**src/rtl/counter_mod_updown_if.sv**
```systemverilog
// -----------------------------------------------------------------------------
// counter_mod_updown_if
//   Control/status bundle for one modulo-N up/down counter stage.
//
//   Signals
//     en        count enable; gates the prescaler and stepping
//     up_dn     direction, 1 = up, 0 = down
//     clr       synchronous clear, active-high
//     load      synchronous parallel load, active-high
//     load_val  value for load (saturated to MOD-1 by the counter)
//     q         registered count
//     tc        combinational terminal count for the current direction
//     wrap      registered one-cycle pulse, high while q holds a wrapped value
//
//   Modports
//     master  the controlling side (drives controls, observes the count)
//     slave   the counter itself
// -----------------------------------------------------------------------------
interface counter_mod_updown_if #(
    parameter int unsigned WIDTH = 4
);
    logic             en;
    logic             up_dn;
    logic             clr;
    logic             load;
    logic [WIDTH-1:0] load_val;
    logic [WIDTH-1:0] q;
    logic             tc;
    logic             wrap;

    modport master (
        output en, up_dn, clr, load, load_val,
        input  q, tc, wrap
    );

    modport slave (
        input  en, up_dn, clr, load, load_val,
        output q, tc, wrap
    );
endinterface : counter_mod_updown_if

```
**src/rtl/counter_mod_updown.sv**
```systemverilog
// -----------------------------------------------------------------------------
// counter_mod_updown
//   Parametrised modulo-N up/down counter with built-in prescaler,
//   synchronous clear, saturating parallel load and a terminal-count/wrap
//   pair for cascading digits (e.g. BCD chains feeding 7-segment decoders).
//
//   The count width must hold the modulus (at least two values), and the
//   prescale factor sets how many enabled cycles make one count step.
//   Clocking is on the rising edge of clk with a synchronous active-low
//   reset on rst; all controls and status travel on the slave modport of
//   counter_mod_updown_if.
//
//   Per-edge priority: rst=0 > clr > load > step > hold.
//   Cascading: qualify the next stage with en_next = en & tc.
// -----------------------------------------------------------------------------
module counter_mod_updown #(
    parameter int unsigned WIDTH    = 4,
    parameter int unsigned MOD      = 10,
    parameter int unsigned PRESCALE = 1
) (
    input  logic                  clk,
    input  logic                  rst,
    counter_mod_updown_if.slave   bus
);

    // A one-bit prescaler is kept when PRESCALE == 1; its compare value is 0,
    // so it never leaves 0 and synthesis folds it away.
    localparam int unsigned PW = (PRESCALE > 1) ? $clog2(PRESCALE) : 1;

    localparam logic [PW-1:0]    PRE_LAST = PW'(PRESCALE - 1);
    localparam logic [WIDTH-1:0] Q_MAX    = WIDTH'(MOD - 1);
    // One extra bit so a modulus of 2**WIDTH is representable for the load compare.
    localparam logic [WIDTH:0]   MOD_EXT  = (WIDTH + 1)'(MOD);

    logic [WIDTH-1:0] count_q, count_d;
    logic [PW-1:0]    pre_q,   pre_d;
    logic             wrap_q,  wrap_d;

    logic [WIDTH-1:0] load_sat;
    logic             pre_last;

    assign load_sat = ({1'b0, bus.load_val} < MOD_EXT) ? bus.load_val : Q_MAX;
    assign pre_last = (pre_q == PRE_LAST);

    always_comb begin
        // NOTE: every signal driven here gets a default first so that no path
        // leaves it unassigned, which would otherwise infer a latch.
        count_d = count_q;
        pre_d   = pre_q;
        wrap_d  = 1'b0;

        if (bus.clr) begin
            count_d = '0;
            pre_d   = '0;
        end else if (bus.load) begin
            count_d = load_sat;
            pre_d   = '0;
        end else if (bus.en) begin
            if (pre_last) begin
                pre_d = '0;
                if (bus.up_dn) begin
                    if (count_q == Q_MAX) begin
                        count_d = '0;
                        wrap_d  = 1'b1;
                    end else begin
                        count_d = count_q + WIDTH'(1);
                    end
                end else begin
                    if (count_q == '0) begin
                        count_d = Q_MAX;
                        wrap_d  = 1'b1;
                    end else begin
                        count_d = count_q - WIDTH'(1);
                    end
                end
            end else begin
                // Partial progress is held whenever en drops.
                pre_d = pre_q + PW'(1);
            end
        end
    end

    always_ff @(posedge clk) begin
        // NOTE: state registers use non-blocking assignments so every flop
        // samples the pre-edge values regardless of statement order.
        if (!rst) begin
            count_q <= '0;
            pre_q   <= '0;
            wrap_q  <= 1'b0;
        end else begin
            count_q <= count_d;
            pre_q   <= pre_d;
            wrap_q  <= wrap_d;
        end
    end

    assign bus.q    = count_q;
    assign bus.wrap = wrap_q;
    // Not gated by en: a chain uses en & tc to enable the next digit.
    assign bus.tc   = bus.up_dn ? (count_q == Q_MAX) : (count_q == '0);

endmodule : counter_mod_updown

```
**src/flat_wrapper.sv**
```systemverilog
// flat-port wrapper written by rule: the top's interface ports become plain ports
module counter_mod_updown_flat 
#(
    parameter int unsigned WIDTH    = 4,
    parameter int unsigned MOD      = 10,
    parameter int unsigned PRESCALE = 1
)
  (clk, rst, bus_en, bus_up_dn, bus_clr, bus_load, bus_load_val, bus_q, bus_tc, bus_wrap);
  counter_mod_updown_if #(.WIDTH(WIDTH)) bus_i ();
  input  logic clk;
  input  logic rst;
  input wire logic [$bits(bus_i.en)-1:0] bus_en;
  input wire logic [$bits(bus_i.up_dn)-1:0] bus_up_dn;
  input wire logic [$bits(bus_i.clr)-1:0] bus_clr;
  input wire logic [$bits(bus_i.load)-1:0] bus_load;
  input wire logic [$bits(bus_i.load_val)-1:0] bus_load_val;
  output wire logic [$bits(bus_i.q)-1:0] bus_q;
  output wire logic [$bits(bus_i.tc)-1:0] bus_tc;
  output wire logic [$bits(bus_i.wrap)-1:0] bus_wrap;
  assign bus_i.en = bus_en;
  assign bus_i.up_dn = bus_up_dn;
  assign bus_i.clr = bus_clr;
  assign bus_i.load = bus_load;
  assign bus_i.load_val = bus_load_val;
  assign bus_q = bus_i.q;
  assign bus_tc = bus_i.tc;
  assign bus_wrap = bus_i.wrap;
  counter_mod_updown #(.WIDTH(WIDTH), .MOD(MOD), .PRESCALE(PRESCALE)) u_core (.clk(clk), .rst(rst), .bus(bus_i));
endmodule
```
**config.mk**
```make
export PLATFORM = asap7
export DESIGN_NAME = counter_mod_updown_flat
export DESIGN_NICKNAME = d
export VERILOG_FILES = /design/src/rtl/counter_mod_updown_if.sv /design/src/rtl/counter_mod_updown.sv /design/src/flat_wrapper.sv
export SDC_FILE = /design/constraint.sdc
export NUM_CORES = 1
export LEC_CHECK = 0
export BUFFER_PORTS_ARGS = -buffer_cell BUFx2_ASAP7_75t_R
export CAP_MARGIN = 5
export CORE_AREA = 1.5 1.5 5.6 5.8
export CORNER = BC
export DETAILED_ROUTE_END_ITERATION = 10
export DIE_AREA = 0 0 7.1 7.3
export MAX_ROUTING_LAYER = M5
export SYNTH_ARGS = -nofsm -noshare
export SYNTH_HDL_FRONTEND = slang
export SYNTH_SLANG_ARGS = --single-unit
```
**constraint.sdc**
```tcl
# times in ps, capacitances in fF
create_clock -name clk -period 240 [get_ports clk]
set_input_delay 48 -clock clk [delete_from_list [all_inputs] [get_ports clk]]
set_output_delay 48 -clock clk [all_outputs]
set_load 0.5 [all_outputs]
```
After elaboration in Yosys (flattened, before gate mapping). Index checks and enable logic that the tools add are counted.

Add/sub/neg operators: 3. $lt $le $gt $ge: 1. Equal/unequal tests: 2. Mux-type cells: 12. Bitwise logic cells: 2. Reduce and logical (&&, ||, !) cells: 6.

Operators with widths (number): two-way mux 4 bit (7); two-way mux 1 bit (5); OR reduction 5 bit (1); adder 4 x 1 -> 4 bit (second input constant) (1); == test 4 bit (second input constant) (1); logical NOT 4 bit (1); < comparator 4 bit (second input constant) (1); subtractor 4 x 1 -> 4 bit (second input constant) (1); OR reduction 3 bit (1); != test 2 bit (second input constant) (1); NOT 1 bit (2); AND reduction 2 bit (1); nonzero test 2 bit (1); OR reduction 2 bit (1); adder 1 bit (second input constant) (1).

Flip-flop bits (word level): 6. Input bits: 10. Output and inout bits: 6. Logic and storage cells: 29.

Longest topological paths before layout. Gate-level depths: netlist (run 1).

Depth in word-level cells: 6. Gate-level depth with buffers: 6.

Least setup slack after synthesis (run 1). No wires, ideal clock.

Path type: reg-to-reg. Start point: register u_core.count_q[1], in the netlist u_core.bus.q[1]. End point: register u_core.count_q[2], in the netlist u_core.bus.q[2]. Setup time: 15.0 ps. Data arrival time: 130.5 ps. Slack: 94.5 ps. Cell stages (with the launch flop): 7. Cells stage by stage: DFFHQNx1 > BUFx6f > INVx6 > AND3x2 > OR3x1 > AND4x1 > OA21x2.

Cells in the longest elaborated chain, start to end: 6. Elaborated cells on any way between the ends: 10. Those cells by class: add/sub (2); eq/ne (1); mux (6); reduce/logical (1).

RTL lines: from (decl) (RTL line counter_mod_updown.sv:35) `logic [WIDTH-1:0] count_q, count_d;`; from (signal assigned) (RTL line counter_mod_updown.sv:91) `count_q <= count_d;`; subtractor 4 x 1 -> 4 bit, or another cell as far along (RTL line counter_mod_updown.sv:73) `count_d = count_q - WIDTH'(1);`; two-way mux 4 bit, on equally long branches (RTL line counter_mod_updown.sv:69, counter_mod_updown.sv:62); two-way mux 4 bit (*) (RTL line counter_mod_updown.sv:61) `if (bus.up_dn) begin`; two-way mux 4 bit (*) (RTL line counter_mod_updown.sv:59) `if (pre_last) begin`; two-way mux 4 bit (*) (RTL line counter_mod_updown.sv:58) `end else if (bus.en) begin`; two-way mux 4 bit (*) (RTL line counter_mod_updown.sv:55) `end else if (bus.load) begin`.

Every way passes the cells marked *; elsewhere a longest branch is shown, timed or not. The select of a mux whose other input is x is not followed. A chain may end at the register's enable or synchronous reset.

Worst setup path in the final report (run 1).
Start point: register u_core.count_q[0], in the netlist u_core.bus.q[0]. End point: output port bus_tc.

Cells in the longest elaborated chain, start to end: 2. Elaborated cells on any way between the ends: 3. Those cells by class: eq/ne (1); mux (1); reduce/logical (1).

RTL lines: == test 4 bit / logical NOT 4 bit (equally long branches) (RTL line counter_mod_updown.sv:100) `assign bus.tc = bus.up_dn ? (count_q == Q_MAX) : (count_q == '0);`; two-way mux 1 bit (*) (RTL line counter_mod_updown.sv:100); to (decl) (RTL line flat_wrapper.sv:18) `output wire logic [$bits(bus_i.tc)-1:0] bus_tc;`.

Every way passes the cells marked *; elsewhere a longest branch is shown, timed or not.

==> impl_metrics.py, run 1 <==
metrics = {
    "die": {
        "start_util": 0.386,
        "die_height_um": 7.30,
        "rows": 15,
        "dieArea_sq_um": 51.8,
        "core_area_sq_um": 16.4,
        "die_x_um": 7.10,
        "io_pins": 16,
    },
    "synth": {
        "syn_area_sq_um": 6.33,
        "yosysTopAreaCell": "DFFHQNx1",
        "synth.area.top_cells": "DFFHQNx1 23%, OA21x2 11%, BUFx6f 6.9%",
        "synth_most_common_cell": "OA21x2",
        "synthDistinctLibCells": 23,
        "async_reset_ff_frac": 0,
        "yosysSeqAreaShare": 0.230,
        "ys_ff_latch": 5,
        "synth_top_area_frac": 0.230,
        "syn_inst": 53,
        "synth_ff_type": "DFFHQNx1",
        "syn-num-nets": 63,
        "ys_warn_count": 1,
        "postSynthAreaPerCell_sq_um": 0.119,
        "synth_common_cells": "7 x OA21x2, 6 x INVx1, 5 x DFFHQNx1",
    },
    "worst_setup_path": {
        "ff2ff_path_depth": 4,
        "cp_max_fo": 9,
        "path_cells": "INVx5 -> OR3x1 -> AOI211x1 -> BUFx2",
        "cp.arrival_ps": 156,
        "cpMaxStageDelayCell": "DFFHQNx1",
        "ff2ff_setup_slack_ps": 75,
        "endpoint_kind": "output port",
        "start_kind": "register",
        "worstPathRequired_ps": 192,
        "path_class": "reg2out",
        "cp_slowest_stage_delay_ps": 67,
    },
    "power": {
        "p_leak_nw": 5.02,
        "ir_drop_mv": 2.83,
        "power-per-cell-area_mw_per_mm2": 11800,
    },
    "global_route": {
        "grt_pass1_wl_um": 231,
        "overflow": 0,
        "grt_max_degree": 10,
        "grt_usage": 0.0476,
        "grt_pass1_vias": 542,
    },
    "clock_network": {
        "cts_resized": 0,
        "cts.sinks": 5,
        "cts_buffer_depth": 2,
        "cts_root_buf": "BUFx2",
        "cts_hold_buf": 0,
        "htree_levels": 1,
        "cts_tree": "built",
        "insertion_delay_ps": 26,
        "cts_setup_buffers": 0,
        "cts_buffers": 3,
        "clk_pin_slew_ps": 9,
    },
    "routing": {
        "wl_m2_um": 49,
        "vias": 525,
        "drc": 0,
        "wl_per_cell_um": 1.34,
        "drt_iter0_markers": 16,
        "wl_m3_um": 63,
        "wl_m4_um": 7,
        "vias_per_cell": 5.30,
        "first_pass_iters": 2,
        "ant_nets": 0,
        "wl_um": 133,
    },
    "cells_and_area": {
        "diodes": 0,
        "fin_nets": 80,
        "post-route-util": 0.497,
        "drive_above_1_share": 0.580,
        "area_growth_pct": 28.8,
        "nFillCells": 103,
    },
    "sta": {
        "tightestPinTransition_ps": 77.5,
        "finalHoldViolations": 0,
        "rsz0062_at_grt": "no",
        "relSlewSlack": 0.758,
        "fin_crit_ps": 204,
        "setup_tns_ps": 0,
        "timing.fmax_ghz": 4.89,
        "clock_skew_ps": 1.03,
        "fin_crit_sh": 0.852,
        "setup_viol": 0,
        "maxSlewViolCount": 0,
    },
    "placed_design": {
        "gp_congestion": 0.573,
        "io_buffers": 15,
        "dp_hpwl_um": 114,
    },
    "status": {
        "status": "finished, final reports clean",
    },
    "run": {
        "max_cap_violations": 0,
    },
    "worst_hold_path": {
        "whs_path_depth": 2,
        "hold_path_class": "in2reg",
    },
}
## critical path: cells and delay by family (launching register included)
family	cells	cell delay (ps)
flops	1	67
buf+inv	2	25
compound gates	1	13
simple gates	1	22
## power by group
group / switching (mW) / internal, mW
combinational: 0.0101 / 0.0147
sequential: 0.00325 / 0.0331
clock: 0.0131 / 0.0218
total: 0.0264 / 0.0696
## metal layers
layer / vias up / share of wire / GRT usage
M1: 219 / - / -
M2: 268 / 0.37 / 0.0681
M3: 24 / 0.47 / 0.0662
M4: 14 / 0.053 / 0.0154
M5: 0 / 0.098 / 0.0314
M6: 0 / 0 / -
M7: - / 0 / -
## kinds of logic after synthesis
family | Yosys count | share of synthesized area
AO/OA/AOI/OAI | 16 | 0.288
AND/OR/NAND/NOR | 16 | 0.237
buffers and inverters | 13 | 0.166
flip-flops | 5 | 0.230
XOR/XNOR | 3 | 0.0783
## path summary, 6_finish.rpt
path | start | to
max reg2reg | u_core.bus.q[0] | u_core.bus.q[3]
max | u_core.bus.q[0] | bus_tc
min | bus_en | u_core.bus.wrap
min reg2reg | u_core.bus.q[2] | u_core.bus.wrap
## state kept, by name (all words and copies together), names as in the netlist
name             cells
u_core.bus.wrap      1
u_core.bus.q         4
## cells in the final DEF, fill, tap and decap left out
cell type,n
DFFHQNx1,5
AND4x1,3
NOR2x1,1
OA21x2,7
OAI21x1,1
INVx5,1
AND4x2,1
BUFx2,19
AND2x2,3
INVx2,1
OR3x1,4
OA211x2,3
AO32x1,3
AND3x2,1
XNOR2x1,1
INVx3,1
AOI21x1,1
XNOR2x2,2
AOI211x1,1
INVx6,1
AND3x1,2
OR4x1,1
INVx1,6
## stage by stage
stage	cell area [sq um]	setup slack, ps	std cells	power [mW]	hold WS (ps)
finish	8.15	35.5	99	0.0961	40.5
global route	8.15	30.4	99	0.0993	40.7
CTS	8.15	34.7	99	0.0963	40.1
detailed placement	7.86	62.8	95	0.0621	68.7
global placement	7.86	64.2	95	0.0620	69.0
floorplan	6.33	94.5	53	0.0558	48.8
## cell type report
cell class	count	area, sq um	share of cell area
sequential	5	1.46	0.179
clock buffer	4	0.292	0.0358
inverter	10	0.612	0.0751
multi-input combinational	35	3.82	0.469
tap	30	0.875	0.107
timing repair buffer	15	1.09	0.134
Power figures use the tool's default switching activity.
==> inputs of run 2 (changes only) <==
Settings changed: PLACE_DENSITY set to 0.62.
==> run 2 against run 1 <==
Non-clock buffer count is the same; sequential power is essentially flat; utilization is the same; power is essentially flat; critical path type unchanged.
==> impl_metrics.py, run 2 (same netlist as run 1, synthesis figures left out) <==
metrics = {
    "status": {
        "status": "finished, final reports clean",
    },
    "placed_design": {
        "gp_congestion": 0.489,
        "dp_hpwl_um": 108,
        "io_buffers": 15,
    },
    "die": {
        "die_x_um": 7.10,
        "io_pins": 16,
        "die_height_um": 7.30,
        "rows": 15,
        "dieArea_sq_um": 51.8,
        "start_util": 0.386,
        "core_area_sq_um": 16.4,
    },
    "power": {
        "power-per-cell-area_mw_per_mm2": 11800,
        "p_leak_nw": 5.02,
        "ir_drop_mv": 2.42,
        "p_total_mw": 0.0961,
    },
    "sta": {
        "tightestPinTransition_ps": 74.8,
        "relSlewSlack": 0.766,
        "setup_tns_ps": 0,
        "finalHoldViolations": 0,
        "maxSlewViolCount": 0,
        "timing.fmax_ghz": 4.90,
        "rsz0062_at_grt": "no",
        "clock_skew_ps": 1.18,
        "setup_viol": 0,
        "fin_crit_ps": 204,
        "fin_crit_sh": 0.850,
    },
    "cells_and_area": {
        "area_growth_pct": 28.8,
        "fin_nets": 80,
        "regArea_sq_um": 1.46,
        "drive_above_1_share": 0.580,
        "layout_commonest_cell": "BUFx2",
        "largest_reg_flops": 4,
        "diodes": 0,
        "multi_input_area_sq_um": 3.82,
        "final_cell_mix": "19 x BUFx2, 7 x OA21x2, 6 x INVx1",
        "nFillCells": 103,
    },
    "worst_setup_path": {
        "critical_path_buf_inv_count": 2,
        "cp.arrival_ps": 156,
        "worstPathRequired_ps": 192,
        "endpoint_kind": "output port",
        "cp_max_fo": 9,
        "start_kind": "register",
        "path_cells": "INVx5 -> OR3x1 -> AOI211x1 -> BUFx2",
        "r2r-start": "u_core.bus.q[0]",
        "cpLargestDelayFamily": "flip-flops",
        "crit_start": "u_core.bus.q[0]",
        "cp_slowest_stage_delay_ps": 67,
        "path_class": "reg2out",
        "ff2ff_setup_slack_ps": 77,
        "cpMaxStageDelayCell": "DFFHQNx1",
    },
    "routing": {
        "drt_iter0_markers": 26,
        "wl_m4_um": 3,
        "wl_per_cell_um": 1.33,
        "first_pass_iters": 2,
        "wl_um": 132,
        "wl_m3_um": 69,
        "drc": 0,
        "vias": 529,
        "wl_m2_um": 46,
        "vias_per_cell": 5.34,
        "ant_nets": 0,
    },
    "clock_network": {
        "htree_levels": 1,
        "cts_resized": 0,
        "cts_tree": "built",
        "cts.sinks": 5,
        "cts_root_buf": "BUFx2",
        "cts_setup_buffers": 0,
        "cts_hold_buf": 0,
        "insertion_delay_ps": 26,
        "cts_buffer_depth": 2,
        "clk_pin_slew_ps": 9,
        "cts_buffers": 3,
    },
    "global_route": {
        "overflow": 0,
        "grt_usage": 0.0450,
        "grt_pass1_wl_um": 216,
        "grt_pass1_vias": 512,
        "grt_max_degree": 10,
    },
    "run": {
        "max_cap_violations": 0,
    },
    "worst_hold_path": {
        "hold_path_class": "in2reg",
        "hold_start": "bus_en",
    },
}
run 2: path summary, 6_finish.rpt:
check,endpoint,depth (start not counted)
worst min register to register,u_core.bus.q[1],3
worst min-delay path,u_core.bus.wrap,2
worst max-delay path,bus_tc,4
worst max register to register,u_core.bus.q[1],4
run 2: per-layer routing:
metal  share of wire  track usage
M2              0.35       0.0589
M3              0.52       0.0700
M4             0.023      0.00649
M5             0.098       0.0348
M6                 0            -
M7                 0            -
run 2: power breakdown:
| group | switching [mW] | internal [mW] |
|---|---|---|
| clock | 0.0132 | 0.0218 |
| combinational | 0.0101 | 0.0146 |
| sequential | 0.00318 | 0.0331 |
run 2: area by class of cell:
cell class / instances / share of cell area
flip-flops and latches: 5 / 0.179
inverters: 10 / 0.0751
repair buffers: 15 / 0.134
clock buffers: 4 / 0.0358
well taps: 30 / 0.107
multi-input cells: 35 / 0.469
run 2: through the flow:
step / setup slack, ps / area [sq um] / hold slack, ps / util / std cells
2_1_floorplan: 94.5 / 6.33 / 48.8 / - / 53
5_1_grt: 31.1 / 8.15 / 40.6 / 0.497 / 99
6_report: 36.0 / 8.15 / 41.0 / 0.497 / 99
3_3_place_gp: 64.0 / 7.86 / 69.9 / 0.479 / 95
4_1_cts: 36.4 / 8.15 / 40.5 / 0.497 / 99
3_5_place_dp: 63.2 / 7.86 / 68.9 / 0.479 / 95
==> inputs of run 3 (changes only) <==
Settings changed: PLACE_DENSITY 0.62 to 0.65.
Clock period 240 ps to 172 ps, I/O delays scaled along.
==> run 3 against run 2 <==
Clock skew barely moved; hold slack got worse by 14 ps; sequential power rose by 34%; non-clock buffer count rose by 5; power rose by 45%; global-route usage barely moved; largest power group is now the clock network; highest routed layer unchanged.
==> impl_metrics.py, run 3 (same netlist as run 1, synthesis figures left out) <==
metrics = {
    "power": {
        "power_switching_share": 0.278,
        "seqPwrFrac": 0.348,
        "power_switching_mw": 0.0387,
        "power-per-cell-area_mw_per_mm2": 16100,
        "comb_power_share": 0.296,
        "p_int_mw": 0.101,
        "ir_drop_mv": 3.62,
        "p_leak_nw": 5.76,
        "clockPowerShare": 0.356,
    },
    "clock_network": {
        "clk_pin_slew_ps": 9,
        "cts_buffers": 3,
        "cts_tree": "built",
        "insertion_delay_ps": 26,
        "cts_buffer_depth": 2,
        "cts_root_buf": "BUFx2",
        "htree_levels": 1,
        "cts.sinks": 5,
    },
    "worst_setup_path": {
        "cp_max_fo": 5,
        "path_class": "reg2out",
        "worstPathRequired_ps": 138,
        "endpoint_kind": "output port",
        "start_kind": "register",
        "cp.arrival_ps": 136,
    },
    "global_route": {
        "grt_usage": 0.0450,
        "grt_max_degree": 8,
        "grt_pass1_vias": 554,
        "grt_pass1_wl_um": 220,
        "overflow": 0,
    },
    "die": {
        "die_height_um": 7.30,
        "core_area_sq_um": 16.4,
        "die_x_um": 7.10,
        "rows": 15,
        "io_pins": 16,
        "start_util": 0.386,
        "dieArea_sq_um": 51.8,
    },
    "cells_and_area": {
        "largest_reg_flops": 4,
        "diodes": 0,
        "layout_commonest_cell": "BUFx2",
        "area_growth_pct": 37.1,
        "regArea_sq_um": 1.47,
        "fin_nets": 85,
        "final_cell_mix": "18 x BUFx2, 7 x OA21x2, 6 x INVx1",
        "multi_input_area_sq_um": 3.82,
        "drive_above_1_share": 0.622,
        "nFillCells": 90,
    },
    "routing": {
        "wl_um": 135,
        "vias_per_cell": 5.29,
        "vias": 550,
        "ant_nets": 0,
        "wl_per_cell_um": 1.30,
        "first_pass_iters": 4,
        "drt_iter0_markers": 13,
        "drc": 0,
    },
    "sta": {
        "finalHoldViolations": 0,
        "setup_tns_ps": 0,
        "clock_skew_ps": 1.15,
        "maxSlewViolCount": 0,
        "tightestPinTransition_ps": 59.5,
        "rsz0062_at_grt": "yes",
        "hold_ws_ps": 27.0,
        "relSlewSlack": 0.814,
        "fin_crit_sh": 0.990,
        "fin_crit_ps": 170,
        "setup_viol": 0,
        "timing.fmax_ghz": 5.87,
    },
    "worst_hold_path": {
        "hold_path_class": "in2reg",
    },
    "run": {
        "max_cap_violations": 0,
    },
    "placed_design": {
        "io_buffers": 15,
        "gp_congestion": 0.507,
        "dp_hpwl_um": 114,
    },
    "status": {
        "status": "finished, final reports clean",
    },
}
## run 3: critical path, stage by stage (launching register included)
cell	delay [ps]
DFFHQNx2	48
INVx3	10
OR3x1	22
AOI211x1	14
BUFx3	15
## run 3: path summary, 6_finish.rpt
path	startpoint	to	slack (ps)	cells after the start
hold reg to reg	u_core.bus.q[1]	u_core.bus.wrap	75	3
setup / recovery	u_core.bus.q[3]	bus_tc	2	4
hold / removal	bus_en	u_core.bus.wrap	27	2
setup reg to reg	u_core.bus.q[0]	u_core.bus.q[3]	8	6
## run 3: routing by layer
| metal | global-route usage | vias to the layer above | wire length (um) |
|---|---|---|---|
| M3 | 0.0750 | 36 | 69 |
| M4 | 0.00568 | 18 | 9 |
| M6 | - | 0 | 0 |
| M2 | 0.0562 | 267 | 38 |
| M7 | - | - | 0 |
| M5 | 0.0322 | 0 | 16 |
| M1 | - | 229 | - |
## run 3: stage by stage
step	utilization	power (mW)	setup slack [ps]	cell area, sq um	cells
after detailed placement	0.490	0.0874	13.7	8.03	97
after floorplan	-	0.0779	26.5	6.33	53
after global routing	0.529	0.144	-3.41	8.68	104
after global placement	0.490	0.0875	15.3	8.03	97
final	0.529	0.139	1.76	8.68	104
after CTS	0.528	0.140	0.334	8.66	104
## run 3: repair_timing
| action | CTS | global route |
|---|---|---|
| gates resized for setup | 3 | 1 |
| setup buffers | 3 | 0 |
| hold buffers | 0 | 0 |
| setup endpoints to repair | 1 | 1 |
| pin swaps | 1 | 0 |
## run 3: area by class of cell
type / count / share of cell area
tap: 30 / 0.101
multi-input combinational: 35 / 0.440
clock buffer: 4 / 0.0336
timing repair buffer: 20 / 0.185
inverter: 10 / 0.0706
sequential: 5 / 0.170
## run 3: power groups by stage
stage | sequential, mW | clock [mW] | combinational, mW
5_1_grt | 0.0486 | 0.0527 | 0.0428
3_3_place_gp | 0.0497 | 0 | 0.0378
4_1_cts | 0.0485 | 0.0506 | 0.0409
3_5_place_dp | 0.0497 | 0 | 0.0377
6_report | 0.0485 | 0.0496 | 0.0412
2_1_floorplan | 0.0482 | 0 | 0.0297
